`src/rtl/timer_dev.sv`:
```
// timer_dev -- memory-mapped down-counting timer with interrupt request.
//
// Registers (word select on addr):
//   0 CTRL   : bit0 EN, bits[2:1] MODE, bit3 IM; upper bits read 0
//   1 PRESET : 32-bit reload value, read/write
//   2 COUNT  : current count, read-only
//   3 reserved, reads 0
//
// Ports:
//   clk  - system clock, all state changes on the rising edge
//   rst  - synchronous active-high reset
//   addr - register word select
//   we   - single-cycle write strobe
//   din  - write data
//   dout - combinational read data for the register selected by addr
//   irq  - interrupt request: IM and (in INT state or pending flag set)
//
// Build option: define TIMER_AUTORELOAD_EN to make MODE=01 reload the
// counter from PRESET after every expiry instead of stopping. Without it,
// MODE=01 behaves like MODE=00 (the MODE bits still read back as written).
module timer_dev (
  input  logic        clk,
  input  logic        rst,
  input  logic [1:0]  addr,
  input  logic        we,
  input  logic [31:0] din,
  output logic [31:0] dout,
  output logic        irq
);

  typedef enum logic [1:0] {
    IDLE = 2'd0,
    LOAD = 2'd1,
    CNT  = 2'd2,
    INT  = 2'd3
  } state_t;

  state_t      state_reg, state_next;
  logic        en_reg, en_next;
  logic [1:0]  mode_reg, mode_next;
  logic        im_reg, im_next;
  logic        sticky_reg, sticky_next;
  logic [31:0] preset_reg, preset_next;
  logic [31:0] count_reg, count_next;

  logic wr_ctrl, wr_preset;
  logic reload_mode;
  logic load_count, dec_count, expire_stop;

  assign wr_ctrl   = we && (addr == 2'd0);
  assign wr_preset = we && (addr == 2'd1);

`ifdef TIMER_AUTORELOAD_EN
  assign reload_mode = (mode_reg == 2'b01);
`else
  assign reload_mode = 1'b0;
`endif

  // State register
  always_ff @(posedge clk) begin
    if (rst) begin
      state_reg <= IDLE;
    end else begin
      state_reg <= state_next;
    end
  end

  // Next-state logic
  always_comb begin
    state_next = state_reg;
    case (state_reg)
      IDLE: if (en_reg) state_next = LOAD;
      LOAD: state_next = CNT;
      CNT: begin
        if (!en_reg)                state_next = IDLE;
        else if (count_reg == 32'd0) state_next = INT;
      end
      INT: state_next = reload_mode ? LOAD : IDLE;
      default: state_next = IDLE;
    endcase
  end

  // FSM outputs driving the datapath
  always_comb begin
    load_count  = (state_reg == LOAD);
    // Decrement only while enabled and above zero, so COUNT never wraps.
    dec_count   = (state_reg == CNT) && en_reg && (count_reg != 32'd0);
    // One-shot expiry: drop EN and latch the pending flag.
    expire_stop = (state_reg == INT) && !reload_mode;
  end

  // Register-file next values; bus writes are applied last so a CTRL write
  // in the INT cycle overrides the hardware EN clear and pending-flag set.
  always_comb begin
    en_next     = en_reg;
    mode_next   = mode_reg;
    im_next     = im_reg;
    sticky_next = sticky_reg;
    preset_next = preset_reg;
    count_next  = count_reg;

    if (load_count)     count_next = preset_reg;
    else if (dec_count) count_next = count_reg - 32'd1;

    if (expire_stop) begin
      en_next     = 1'b0;
      sticky_next = 1'b1;
    end

    if (wr_ctrl) begin
      en_next   = din[0];
      mode_next = din[2:1];
      im_next   = din[3];
    end
    if (wr_preset) preset_next = din;
    if (wr_ctrl || wr_preset) sticky_next = 1'b0;
  end

  always_ff @(posedge clk) begin
    if (rst) begin
      en_reg     <= 1'b0;
      mode_reg   <= 2'b00;
      im_reg     <= 1'b0;
      sticky_reg <= 1'b0;
      preset_reg <= 32'd0;
      count_reg  <= 32'd0;
    end else begin
      en_reg     <= en_next;
      mode_reg   <= mode_next;
      im_reg     <= im_next;
      sticky_reg <= sticky_next;
      preset_reg <= preset_next;
      count_reg  <= count_next;
    end
  end

  // Read mux
  always_comb begin
    dout = 32'd0;
    case (addr)
      2'd0:    dout = {28'd0, im_reg, mode_reg, en_reg};
      2'd1:    dout = preset_reg;
      2'd2:    dout = count_reg;
      default: dout = 32'd0;
    endcase
  end

  // Derived from registered state only; no path from din.
  assign irq = im_reg && ((state_reg == INT) || sticky_reg);

endmodule

```
`config.mk`:
```
export PLATFORM = asap7
export DESIGN_NAME = timer_dev
export DESIGN_NICKNAME = d
export VERILOG_FILES = /design/src/rtl/timer_dev.sv
export SDC_FILE = /design/constraint.sdc
export NUM_CORES = 1
export LEC_CHECK = 0
export ABC_AREA = 1
export BUFFER_PORTS_ARGS = -buffer_cell BUFx2_ASAP7_75t_R
export CAP_MARGIN = 20
export CELL_PAD_IN_SITES_DETAIL_PLACEMENT = 0
export CELL_PAD_IN_SITES_GLOBAL_PLACEMENT = 1
export CORE_ASPECT_RATIO = 1.5
export CORE_MARGIN = 0.5
export CORE_UTILIZATION = 49
export CORNER = TC
export CTS_BUF_LIST = BUFx8_ASAP7_75t_R BUFx16f_ASAP7_75t_R
export DETAILED_ROUTE_END_ITERATION = 12
export GPL_ROUTABILITY_DRIVEN = 1
export PLACE_DENSITY = 0.91
export SETUP_SLACK_MARGIN = 40.0
export SLEW_MARGIN = 20
export SYNTH_ARGS = -nofsm -noshare
export SYNTH_HDL_FRONTEND = slang
export SYNTH_SLANG_ARGS = --single-unit
```
`constraint.sdc`:
```
# times in ps, capacitances in fF
create_clock -name clk -period 520 [get_ports clk]
set_input_delay 78 -clock clk [delete_from_list [all_inputs] [get_ports clk]]
set_output_delay 78 -clock clk [all_outputs]
set_load 0.5 [all_outputs]
```
======== Word-level counts from Yosys, hierarchy flattened ========
Index checks and enable logic that the tools add are counted.
Widths: inputs -> output; s select.
cells by class
  add/subtract/negate cells ............... 1
  equality and inequality tests ........... 7
  muxes and demuxes ....................... 9
  reductions and logical operators ........ 15
operators by type and width
  kind                   number
  $pmux 32 s3            1
  $mux 32                2
  $logic_not 32->1       1
  $reduce_bool 32->1     1
  $sub 32x1->32 const B  1
  $pmux 2 s4             1
  $eq 2x2->1 const B     3
  $mux 2                 3
  $logic_and 1x1->1      5
  $eq 2x1->1 const B     2
  $logic_not 2->1        2
  $reduce_bool 2->1      2
  $ne 3x3->1 const B     1
  $logic_or 1x1->1       2
  $mux 1                 2
  $ne 2x2->1 const B     1
  $reduce_and 2->1       1
  $reduce_or 2->1        1
word-level totals
  bits in registers ....................... 71
  output and inout port bits .............. 33
  word-level logic and storage cells ...... 39

======== Logic depth before layout (Yosys ltp) ========
Gate-level depths: netlist (run 1).
  word-level depth ........................ 5
  gate-level depth with buffers ........... 11

======== Worst setup path after synthesis (run 1) ========
No wires, ideal clock.
  path type ............................... register -> register
  start point ............................. register count_reg[1]
  end point ............................... register count_reg[14]
  library setup time ...................... 20.8 ps
  arrival time ............................ 291.8 ps
  required time ........................... 499.2 ps
  setup slack ............................. 207.4 ps
  cell stages (with the launch flop) ...... 11
  buffers on the path ..................... 2
  period minus slack after synthesis ...... 312.6 ps
  cell sequence ........................... DFFHQNx1 -> NAND2x2 -> NOR2x2 -> NAND2x2 -> NOR2x2 -> AOI21x1 -> BUFx6f -> NOR2x2 -> BUFx6f -> AO21x1 -> AOI21x1
on the way
  word-level cells in the longest chain between the ends .. 3
  elaborated cells between the ends (all ways) .. 6
  classes of those cells .................. 1 x add/sub; 2 x mux; 3 x reduce/logical
RTL lines
  element                                              RTL line  text
  start, declared                                      44        logic [31:0] count_reg, count_next;
  start signal, assigned                               133       count_reg <= count_next;
  $sub 32x1->32 or $reduce_bool 32->1 (tied branches)  103, 87
  $mux 32 or $logic_and 1x1->1 (tied branches)         103, 87
  $mux 32 or $reduce_bool 2->1 (tied branches)         -
Parallel ways exist; a longest one is shown, timed or not. The select of a mux whose other input is x is not followed.
A chain may end at the register's enable or synchronous reset.

======== Worst setup path after layout (run 1) ========
  start point ............................. register count_reg[1]
  end point ............................... register count_reg[3]
Same word-level chain as after synthesis.

==> results.md, run 1 <==
* Sequential Power Share at between 40% and 50%
* Clock root buffer: BUFx8
* Worst Setup End Kind: flop
* Fin. max-slew vios at 0
* Clock slew at reported path FFs at about 15 ps
* Wire length on M4 at around 97 um
* Hpwl dp at between 1 and 1.5 mm
* Post-Syn Instances at between 500 and 600
* Placed Area at 75.2 um^2
* Worst path arrival time at 441 ps
* H-tree depth at 3
* CTS Buffer Depth at 2
* Total global routing track utilization at between 10% and 20%
* Cells on Worst Hold Path at 2
* Number of cell rows at 53
* # resized after CTS at 0
* Die Y at approximately 16 um
* CTS Sinks at approximately 70
* Cell mode on critical path: NOR2x2
* Crit-path max FO at 31
* Critical path's largest stage delay at a little over 70 ps
* Final RePlAce weighted congestion at ~0.64
* P_int at about 0.28 mW
* Vias per inst at 7.00
* DR vias at 5247
* Final setup violation count at 0
* Worst-Margin Slew at 234 ps
* Nets at around 680
* Port-buffer cells at just under 70
* Switching share of power at 30.7%
* Sw Pwr at ~0.12 mW
* Antenna-violating nets left at 0
* Final min period at 400 ps
* CTS Buf Count at 9
* DRT M2 WL at around 540 um
* Filler cell count at 761
* Critical Path Source Type: flop
* Reg2reg start: count_reg[1]$_SDFFE_PP0P_
* CTS tree: done
* Pin count of the biggest net entering global routing at a little over 40
* Outcome: finished clean
* Yosys Warn Count at 1
* DRC at 0
* Vias in the first global route at between 5000 and 6000
* CP Class: flop to flop
* Detailed Route Iter0 Violations at approximately 100
* Leakage at 70.5 nW
* Global-route wire length before repair at between 2 and 2.5 mm
* Die Area at 167 um^2
* Yosys cell types at 26
* Hold Crit Start: din[1]
* Max-cap violation count at 0
* RSZ-0062 raised after global routing: no
* Post-CTS Setup Bufs at 0
* Chain of cells forming the critical path: NAND2x2 -> NOR2x2 -> NAND2x2 -> NOR2x2 -> AOI21x1 -> NOR2x2 -> INVx1 -> OA21x2
* Pwr Total at approximately 0.4 mW
* R2r endpoint: count_reg[3]$_SDFFE_PP0P_
* Number of synthesized register bits at 71
* Crit path launch: count_reg[1]$_SDFFE_PP0P_
* Post-route design area at around 77 um^2
* Net Count, Synth at between 600 and 700
* Worst setup slack after layout at about 120 ps
* Worst reg2reg setup slack at approximately 120 ps
* Comb pwr share at between 20 and 30%
* Syn Area/Cell at ~0.12 um^2
* TNS Setup at 0 ps
* Final Cycle Share at 76.9%
* Initial Utilization at between 50% and 60%
* Clk_skew at between 3 and 4 ps
* Routed WL at around 1.5 mm
* Area Overhead vs Synth at 11.5%
* Worst hold slack at just under 50 ps
* DRT Pass-1 Iters at 3
* WL M3 at around 800 um
* Clock power frac at between 30% and 40%
* Max Freq at 2.50 GHz
* Mapped cell area at just under 70 um^2
* Layout cell share with drive strength beyond 1 at 25.3%
* Relative slew margins at between 20% and 30%
* Die Span X at approximately 11 um
* Worst skew pair latency at 54 ps
* Global route overflow at 0
* Worst path slowest cell: DFFHQNx1
* Top Ports at 70
* Cells on worst reg2reg path at 8
* Register area share after synthesis at about 30%
* Placement Setup Slack at about 120 ps
* Core area at between 100 and 150 um^2
* Hold Crit Endpoint: mode_reg[0]$_SDFFE_PP0P_
* Final Hold Fails at 0
* CP required at roughly 560 ps
* Routed WL per cell at a little over 2 um
* Hold Buf Count CTS at 0
* Antenna Cells at 0
* Peak supply drop at ~1600 uV
* Worst min path class: input port to flop
* Cell Pwr Density at roughly 5300 nW/um^2
-- cell usage after synthesis --
| master | number | area [um^2] |
|---|---|---|
| INVx1 | 85 | 3.72 |
| NAND2x1 | 78 | 6.82 |
| DFFHQNx1 | 71 | 20.7 |
| AOI21x1 | 54 | 6.30 |
| NOR2x1 | 48 | 4.20 |
| OR3x1 | 35 | 3.06 |
| OA211x2 | 32 | 3.73 |
| BUFx2 | 30 | 2.19 |
| AO22x1 | 28 | 3.67 |
| AND3x1 | 24 | 2.10 |
| AO21x1 | 20 | 1.75 |
| AND2x2 | 12 | 1.05 |
| OA21x2 | 12 | 1.22 |
| XOR2x2 | 12 | 1.92 |
| AOI22x1 | 9 | 1.31 |
| OAI21x1 | 8 | 0.933 |
| NAND3x1 | 7 | 1.12 |
| AO221x1 | 4 | 0.583 |
| AOI221x1 | 4 | 0.816 |
| BUFx3 | 4 | 0.350 |
| NOR2x2 | 3 | 0.437 |
| AND4x1 | 2 | 0.204 |
| BUFx6f | 2 | 0.292 |
| NAND2x2 | 2 | 0.292 |
| NOR3x1 | 2 | 0.321 |
| XNOR2x2 | 1 | 0.160 |
-- worst max-delay path: cells and delay by family (launching register included) --
family                 cells  cell delay [ps]
and+or+nand+nor            5              182
DFF                        1               72
buffers and inverters      1               62
AOI/OAI and AO/OA          2               60
-- per-layer routing --
| layer | vias up | part of all wire, % | track usage [%] |
|---|---|---|---|
| M1 | 2078 | - | - |
| M5 | 0 | 3.3 | 3.21 |
| M3 | 251 | 54 | 25.4 |
| M2 | 2862 | 36 | 24.3 |
| M6 | 0 | 0 | 0 |
| M7 | - | 0 | 0 |
| M4 | 56 | 6.4 | 2.56 |
-- power groups by stage --
stage               combinational [mW]  clock [mW]  sequential [mW]
floorplan                       0.0872           0            0.178
global placement                 0.102           0            0.179
detailed placement               0.103           0            0.179
CTS                              0.103       0.129            0.174
global route                     0.108       0.134            0.174
finish                           0.104       0.128            0.174
-- stage by stage --
step / util, % / instances
3_5_place_dp: 54.3 / 735
6_report: 55.8 / 750
2_1_floorplan: - / 589
3_3_place_gp: 54.3 / 735
4_1_cts: 55.8 / 750
5_1_grt: 55.8 / 750
-- cell usage in the layout, fill, tap and decap left out, drive strengths merged, types with 24 or more instances in the layout --
master   n
INV     90
BUF     86
NAND2   80
DFFHQN  71
AOI21   54
NOR2    51
OR3     35
OA211   32
AO22    28
AND3    24
-- layout make-up --
cell class,instances,area (um^2),area share [%]
repair buffers,76,5.64,7.30
multi-input cells,397,42.0,54.4
clock inverters,5,0.321,0.415
flip-flops and latches,71,20.7,26.8
clock buffers,10,1.75,2.27
inverters,85,3.72,4.81
well taps,106,3.09,4.00
-- worst max path at each step --
stage,to,cells after the start,slack (ps)
final,count_reg[3]$_SDFFE_PP0P_,8,120
after global routing,count_reg[3]$_SDFFE_PP0P_,8,104
after CTS,count_reg[3]$_SDFFE_PP0P_,8,123
after detailed placement,count_reg[3]$_SDFFE_PP0P_,8,120
after global placement,count_reg[3]$_SDFFE_PP0P_,8,131
after floorplan,count_reg[14]$_SDFFE_PP0P_,10,207
-- cell families (layout without fill, tap and decap cells) --
logic type      count (synthesis)  count (layout)  share of synthesized area (%)
compound gates                171             171                           29.3
xor+xnor                       13              13                           3.01
buf+inv                       121             176                           9.45
flops                          71              71                           29.9
simple gates                  213             213                           28.3
Note: power is estimated with default switching activity, not from simulation.
==> run 2, diff against run 1 <==
--- a/config.mk
+++ b/config.mk
@@ -12,12 +12,12 @@
 export CELL_PAD_IN_SITES_GLOBAL_PLACEMENT = 1
 export CORE_ASPECT_RATIO = 1.5
 export CORE_MARGIN = 0.5
-export CORE_UTILIZATION = 49
+export CORE_UTILIZATION = 46
 export CORNER = TC
 export CTS_BUF_LIST = BUFx8_ASAP7_75t_R BUFx16f_ASAP7_75t_R
 export DETAILED_ROUTE_END_ITERATION = 12
 export GPL_ROUTABILITY_DRIVEN = 1
-export PLACE_DENSITY = 0.91
+export PLACE_DENSITY = 0.87
 export SETUP_SLACK_MARGIN = 40.0
 export SLEW_MARGIN = 20
 export SYNTH_ARGS = -nofsm -noshare
==> constraint.sdc (replaced) <==
# times in ps, capacitances in fF
create_clock -name clk -period 400 [get_ports clk]
set_input_delay 60 -clock clk [delete_from_list [all_inputs] [get_ports clk]]
set_output_delay 60 -clock clk [all_outputs]
set_load 0.5 [all_outputs]
==> results.md, run 2 (same netlist as run 1, synthesis figures left out) <==
* Outcome: finished clean
* Layout cell share with drive strength beyond 1 at a little over a quarter
* CP Class: flop to flop
* Clock slew at reported path FFs at between 15 and 20 ps
* CTS Sinks at 71
* TNS Setup at 0 ps
* Crit-path max FO at 27
* Worst setup slack after layout at 56.9 ps
* Max Freq at approximately 2.9 GHz
* Routed WL at 1.56 mm
* Sequential Power Share at 41.5%
* Vias per inst at 6.90
* Placed Area at approximately 76 um^2
* DR vias at between 5000 and 6000
* Critical Path Source Type: flop
* Final setup violation count at 0
* Detailed Route Iter0 Violations at 93
* Final Core Density at around 53%
* Worst min path class: input port to flop
* Port-buffer cells at about 70
* Relative slew margins at slightly above 40%
* Total global routing track utilization at a little over a tenth
* Max-cap violation count at 0
* Hpwl dp at 1.17 mm
* Area Overhead vs Synth at 13.2%
* Worst-Margin Slew at 188 ps
* Antenna Cells at 0
* Vias in the first global route at roughly 5100
* H-tree depth at 3
* Top Ports at 70
* Global route overflow at 0
* Clk_skew at roughly 3.5 ps
* CTS tree: done
* Final Cycle Share at between 80% and 90%
* Fin. max-slew vios at 0
* Comb pwr share at 25.0%
* Placement Setup Slack at between 40 and 50 ps
* Hold Buf Count CTS at 0
* Switching share of power at 30.9%
* Number of cell rows at 55
* P_int at 0.375 mW
* Clock power frac at 33.5%
* Commonest non-fill, non-tap cells in the layout: INVx1 (84), NAND2x1 (78), DFFHQNx1 (71)
* Core area at 148 um^2
* Sw Pwr at around 0.17 mW
* Die Area at 177 um^2
* Post-route design area at roughly 78 um^2
* Leakage at roughly 73 nW
* Final min period at 343 ps
* Cell Pwr Density at 6920 nW/um^2
* Initial Utilization at ~47%
* Pin count of the biggest net entering global routing at 37
* Die Y at roughly 16 um
* DRC at 0
* Worst Setup End Kind: flop
* Leading cell type in the layout, fill and taps excluded: INVx1
* RSZ-0062 raised after global routing: no
* Final Hold Fails at 0
* Final RePlAce weighted congestion at 0.618
* Nets at a little under 700
* Routed WL per cell at roughly 2.0 um
* CTS Buf Count at 9
* Peak supply drop at about 2300 uV
* Worst path arrival time at around 380 ps
* CTS Buffer Depth at 2
* CP required at 437 ps
* Worst skew pair latency at between 50 and 60 ps
* Clock root buffer: BUFx8
* Die Span X at roughly 11 um
* Pwr Total at 0.543 mW
* Global-route wire length before repair at roughly 2.4 mm
* Antenna-violating nets left at 0
* DRT Pass-1 Iters at 4
run 2: area by class of cell:
cell class                 instances  area, um^2
clock buffer                      11        1.92
tap                              110        3.21
timing repair buffer              84        6.46
clock inverter                     5       0.379
inverter                          85        3.73
fill                             833        69.1
multi-input combinational        397        42.0
sequential                        71        20.7
run 2: metal layers:
| layer | share of wire (%) | wire, um | vias up | track usage (%) |
|---|---|---|---|---|
| M4 | 6.2 | 97 | 68 | 1.52 |
| M7 | 0 | 0 | - | 0 |
| M6 | 0 | 0 | 0 | 0 |
| M2 | 35 | 545 | 2843 | 22.0 |
| M3 | 56 | 867 | 261 | 25.1 |
| M1 | - | - | 2095 | - |
| M5 | 2.8 | 44 | 0 | 3.02 |
run 2: power by group through the flow:
stage / clock [mW] / sequential [mW] / combinational [mW]
after floorplan: 0 / 0.231 / 0.113
after global placement: 0 / 0.232 / 0.133
after detailed placement: 0 / 0.232 / 0.134
after CTS: 0.182 / 0.225 / 0.135
after global routing: 0.189 / 0.225 / 0.141
final: 0.182 / 0.225 / 0.136
run 2: path summary, 6_finish.rpt:
kind                             startpoint                    endpoint  slack, ps  cells past startpoint
hold reg to reg     sticky_reg$_SDFFE_PP0P_     sticky_reg$_SDFFE_PP0P_         62                      2
setup / recovery  count_reg[0]$_SDFFE_PP0P_  count_reg[25]$_SDFFE_PP0P_         57                     10
setup reg to reg  count_reg[0]$_SDFFE_PP0P_  count_reg[25]$_SDFFE_PP0P_         57                     10
hold / removal                       din[1]    mode_reg[0]$_SDFFE_PP0P_         31                      2
run 2: repair_timing:
action,in CTS,in global routing
endpoints found under the setup margin,0,14
setup buffers,0,4
gates resized for setup,0,1
run 2: per-stage QoR:
step	instances	hold slack (ps)
after floorplan	589	60.2
after detailed placement	743	62.5
after global routing	763	30.3
after global placement	743	61.3
final	763	31.1
after CTS	759	30.2
run 2: worst max-delay path: stages, from the launching register on:
cell and delay, ps:
DFFHQNx1 69, NAND2x2 33, NOR2x2 25, NAND2x2 31, NOR2x2 29, AOI21x1 27, BUFx6f 41, INVx2 24
NOR2x1 16, AOI21x1 12, AOI21x1 13
==> run 3, diff against run 2 <==
--- a/config.mk
+++ b/config.mk
@@ -5,7 +5,7 @@
 export SDC_FILE = /design/constraint.sdc
 export NUM_CORES = 1
 export LEC_CHECK = 0
-export ABC_AREA = 1
+export ABC_AREA = 0
 export BUFFER_PORTS_ARGS = -buffer_cell BUFx2_ASAP7_75t_R
 export CAP_MARGIN = 20
 export CELL_PAD_IN_SITES_DETAIL_PLACEMENT = 0
@@ -17,9 +17,9 @@
 export CTS_BUF_LIST = BUFx8_ASAP7_75t_R BUFx16f_ASAP7_75t_R
 export DETAILED_ROUTE_END_ITERATION = 12
 export GPL_ROUTABILITY_DRIVEN = 1
-export PLACE_DENSITY = 0.87
+export HOLD_SLACK_MARGIN = 10.0
+export PLACE_DENSITY = 0.86
 export SETUP_SLACK_MARGIN = 40.0
-export SLEW_MARGIN = 20
 export SYNTH_ARGS = -nofsm -noshare
 export SYNTH_HDL_FRONTEND = slang
 export SYNTH_SLANG_ARGS = --single-unit
==> results.md, run 3 <==
* Final Hold Fails at 0
* CP Class: flop to flop
* WL M3 at a little under 800 um
* Worst min path class: input port to flop
* Commonest non-fill, non-tap cells in the layout: DFFHQNx1 (71), BUFx2 (69), NAND2x1 (42)
* Multi-input gate area at approximately 36 um^2
* Top Ports at 70
* Max Freq at ~2.8 GHz
* Top-count cell post-synth: DFFHQNx1
* Die Y at 15.1 um
* Area Overhead vs Synth at 14.9%
* Port-buffer cells at 69
* # resized after CTS at 0
* Worst-Margin Slew at between 150 and 200 ps
* Clk_skew at roughly 3.7 ps
* Reg2reg start: count_reg[21]$_SDFFE_PP0P_
* Layout cell share with drive strength beyond 1 at about two fifths
* Initial Utilization at between 40% and 50%
* Synth cell count leaders: DFFHQNx1 (71), NAND2x1 (42), OA211x2 (41)
* CTS Buffer Depth at 2
* Number of synthesized register bits at 71
* Hpwl dp at between 1 and 1.5 mm
* Leading cell type in the layout, fill and taps excluded: DFFHQNx1
* Hold Crit Start: we
* Global route overflow at 0
* CTS Sinks at between 70 and 80
* WP buf/inv at 1
* Final setup violation count at 0
* Placed Cells at between 600 and 700
* Wire length on M4 at between 100 and 150 um
* Pin count of the biggest net entering global routing at 39
* Worst skew pair latency at 54 ps
* CTS Buf Count at 9
* Clock root buffer: BUFx8
* Register area share after synthesis at approximately a third
* Leakage at roughly 71 nW
* Vias in the first global route at 4695
* Worst path arrival time at between 400 and 500 ps
* Worst reg2reg setup slack at about 43 ps
* DRT M2 WL at 475 um
* Relative slew margins at approximately half
* Die Span X at 10.4 um
* Routed WL per cell at around 2.2 um
* Global-route wire length before repair at between 2 and 2.5 mm
* R2r endpoint: count_reg[9]$_SDFFE_PP0P_
* Worst hold slack at 27.2 ps
* Cells on Worst Hold Path at 2
* Routed WL at roughly 1.4 mm
* Peak supply drop at 2760 uV
* Crit-path max FO at 12
* Cell family with most CP delay: simple AND/OR/NAND/NOR gates
* Final Core Density at a little over half
* DRC at 0
* Yosys cell types at 34
* Final Cycle Share at 89.3%
* RSZ-0062 raised after global routing: no
* Hold Crit Endpoint: sticky_reg$_SDFFE_PP0P_
* Vias per inst at about 7.6
* Most used flip-flop cell after synthesis: DFFHQNx1
* Cell Pwr Density at 6850 nW/um^2
* Final min period at approximately 360 ps
* Core area at roughly 130 um^2
* Post-synthesis async set-or-reset flop share at 0%
* Worst path slowest cell: DFFHQNx1
* Cells on worst reg2reg path at 7
* Die Area at approximately 160 um^2
* Pwr Total at 0.481 mW
* Nets at about 560
* Net Count, Synth at ~500
* TNS Setup at 0 ps
* Outcome: finished clean
* Yosys Warn Count at 1
* DRT Pass-1 Iters at 4
* Non-Filler Instances at ~640
* Mapped cell area at slightly above 60 um^2
* Critical path's largest stage delay at between 70 and 80 ps
* Final RePlAce weighted congestion at a little over 0.6
* Number of cell rows at 52
* Post-Syn Instances at ~460
* CTS tree: done
* Yosys top cell area share at between 30% and 40%
* Total global routing track utilization at roughly 11%
* Syn Area/Cell at around 0.13 um^2
* Critical Path Source Type: flop
* Chain of cells forming the critical path: AND3x1 -> AND4x1 -> AND5x2 -> AOI21x1 -> BUFx4f -> OA21x2 -> OA211x2
* Detailed Route Iter0 Violations at between 100 and 150
* Filler cell count at 706
* Worst Setup End Kind: flop
* Antenna Cells at 0
* Hold Buf Count CTS at 0
* Reg area at approximately 21 um^2
* Max-cap violation count at 0
* H-tree depth at 3
* CP required at between 400 and 500 ps
* Antenna-violating nets left at 0
* DR vias at slightly below 5000
* Clock slew at reported path FFs at approximately 16 ps
* Fin. max-slew vios at 0
* Post-CTS Setup Bufs at 0
* Synth top area cells: DFFHQNx1 (34%), OAI22x1 (7.9%), OA211x2 (7.8%), NAND2x1 (6.0%), OA21x2 (4.7%)
* Area leader, netlist: DFFHQNx1
[run 3: area by class of cell]
class,count,area share [%]
Inverter,22,1.37
Tap cell,104,4.32
Timing Repair Buffer,94,10.4
Sequential cell,71,29.5
Clock buffer,10,2.49
Multi-Input combinational cell,328,51.4
Clock inverter,6,0.602
[run 3: report_power, final]
part / leakage [nW] / switching [mW] / internal [mW]
clock network: 2.82 / 0.0811 / 0.0900
registers: 15.7 / 0.00803 / 0.220
logic: 52.5 / 0.0406 / 0.0420
[run 3: how the worst max path moves through the flow]
stage | to | slack [ps] | cells past startpoint | start
2_1_floorplan | count_reg[9]$_SDFFE_PP0P_ | 78 | 7 | count_reg[21]$_SDFFE_PP0P_
3_3_place_gp | count_reg[16]$_SDFFE_PP0P_ | 60 | 6 | count_reg[21]$_SDFFE_PP0P_
3_5_place_dp | count_reg[8]$_SDFFE_PP0P_ | 51 | 7 | count_reg[21]$_SDFFE_PP0P_
4_1_cts | count_reg[9]$_SDFFE_PP0P_ | 48 | 7 | count_reg[21]$_SDFFE_PP0P_
5_1_grt | count_reg[9]$_SDFFE_PP0P_ | 41 | 7 | count_reg[21]$_SDFFE_PP0P_
6_report | count_reg[9]$_SDFFE_PP0P_ | 43 | 7 | count_reg[21]$_SDFFE_PP0P_
[run 3: through the flow]
step	area [um^2]	worst slack, ps
global route	70.3	40.7
detailed placement	68.1	51.1
finish	70.3	42.7
CTS	70.2	48.2
floorplan	61.2	77.6
global placement	68.1	59.6
[run 3: kinds of logic (layout without fill, tap and decap cells)]
family | Yosys count | after routing | share of synthesized area (%)
AND/OR/NAND/NOR | 152 | 152 | 23.8
flip-flops | 71 | 71 | 33.8
AO/OA/AOI/OAI | 166 | 166 | 32.6
buffers and inverters | 65 | 132 | 7.15
XOR/XNOR | 10 | 10 | 2.62
[run 3: layer usage]
metal | part of all wire, % | GRT usage (%) | vias to the layer above
M6 | 0 | 0 | 0
M5 | 4.0 | 4.18 | 0
M1 | - | - | 1843
M2 | 34 | 22.2 | 2616
M7 | 0 | 0 | -
M3 | 55 | 25.5 | 286
M4 | 7.1 | 2.02 | 68
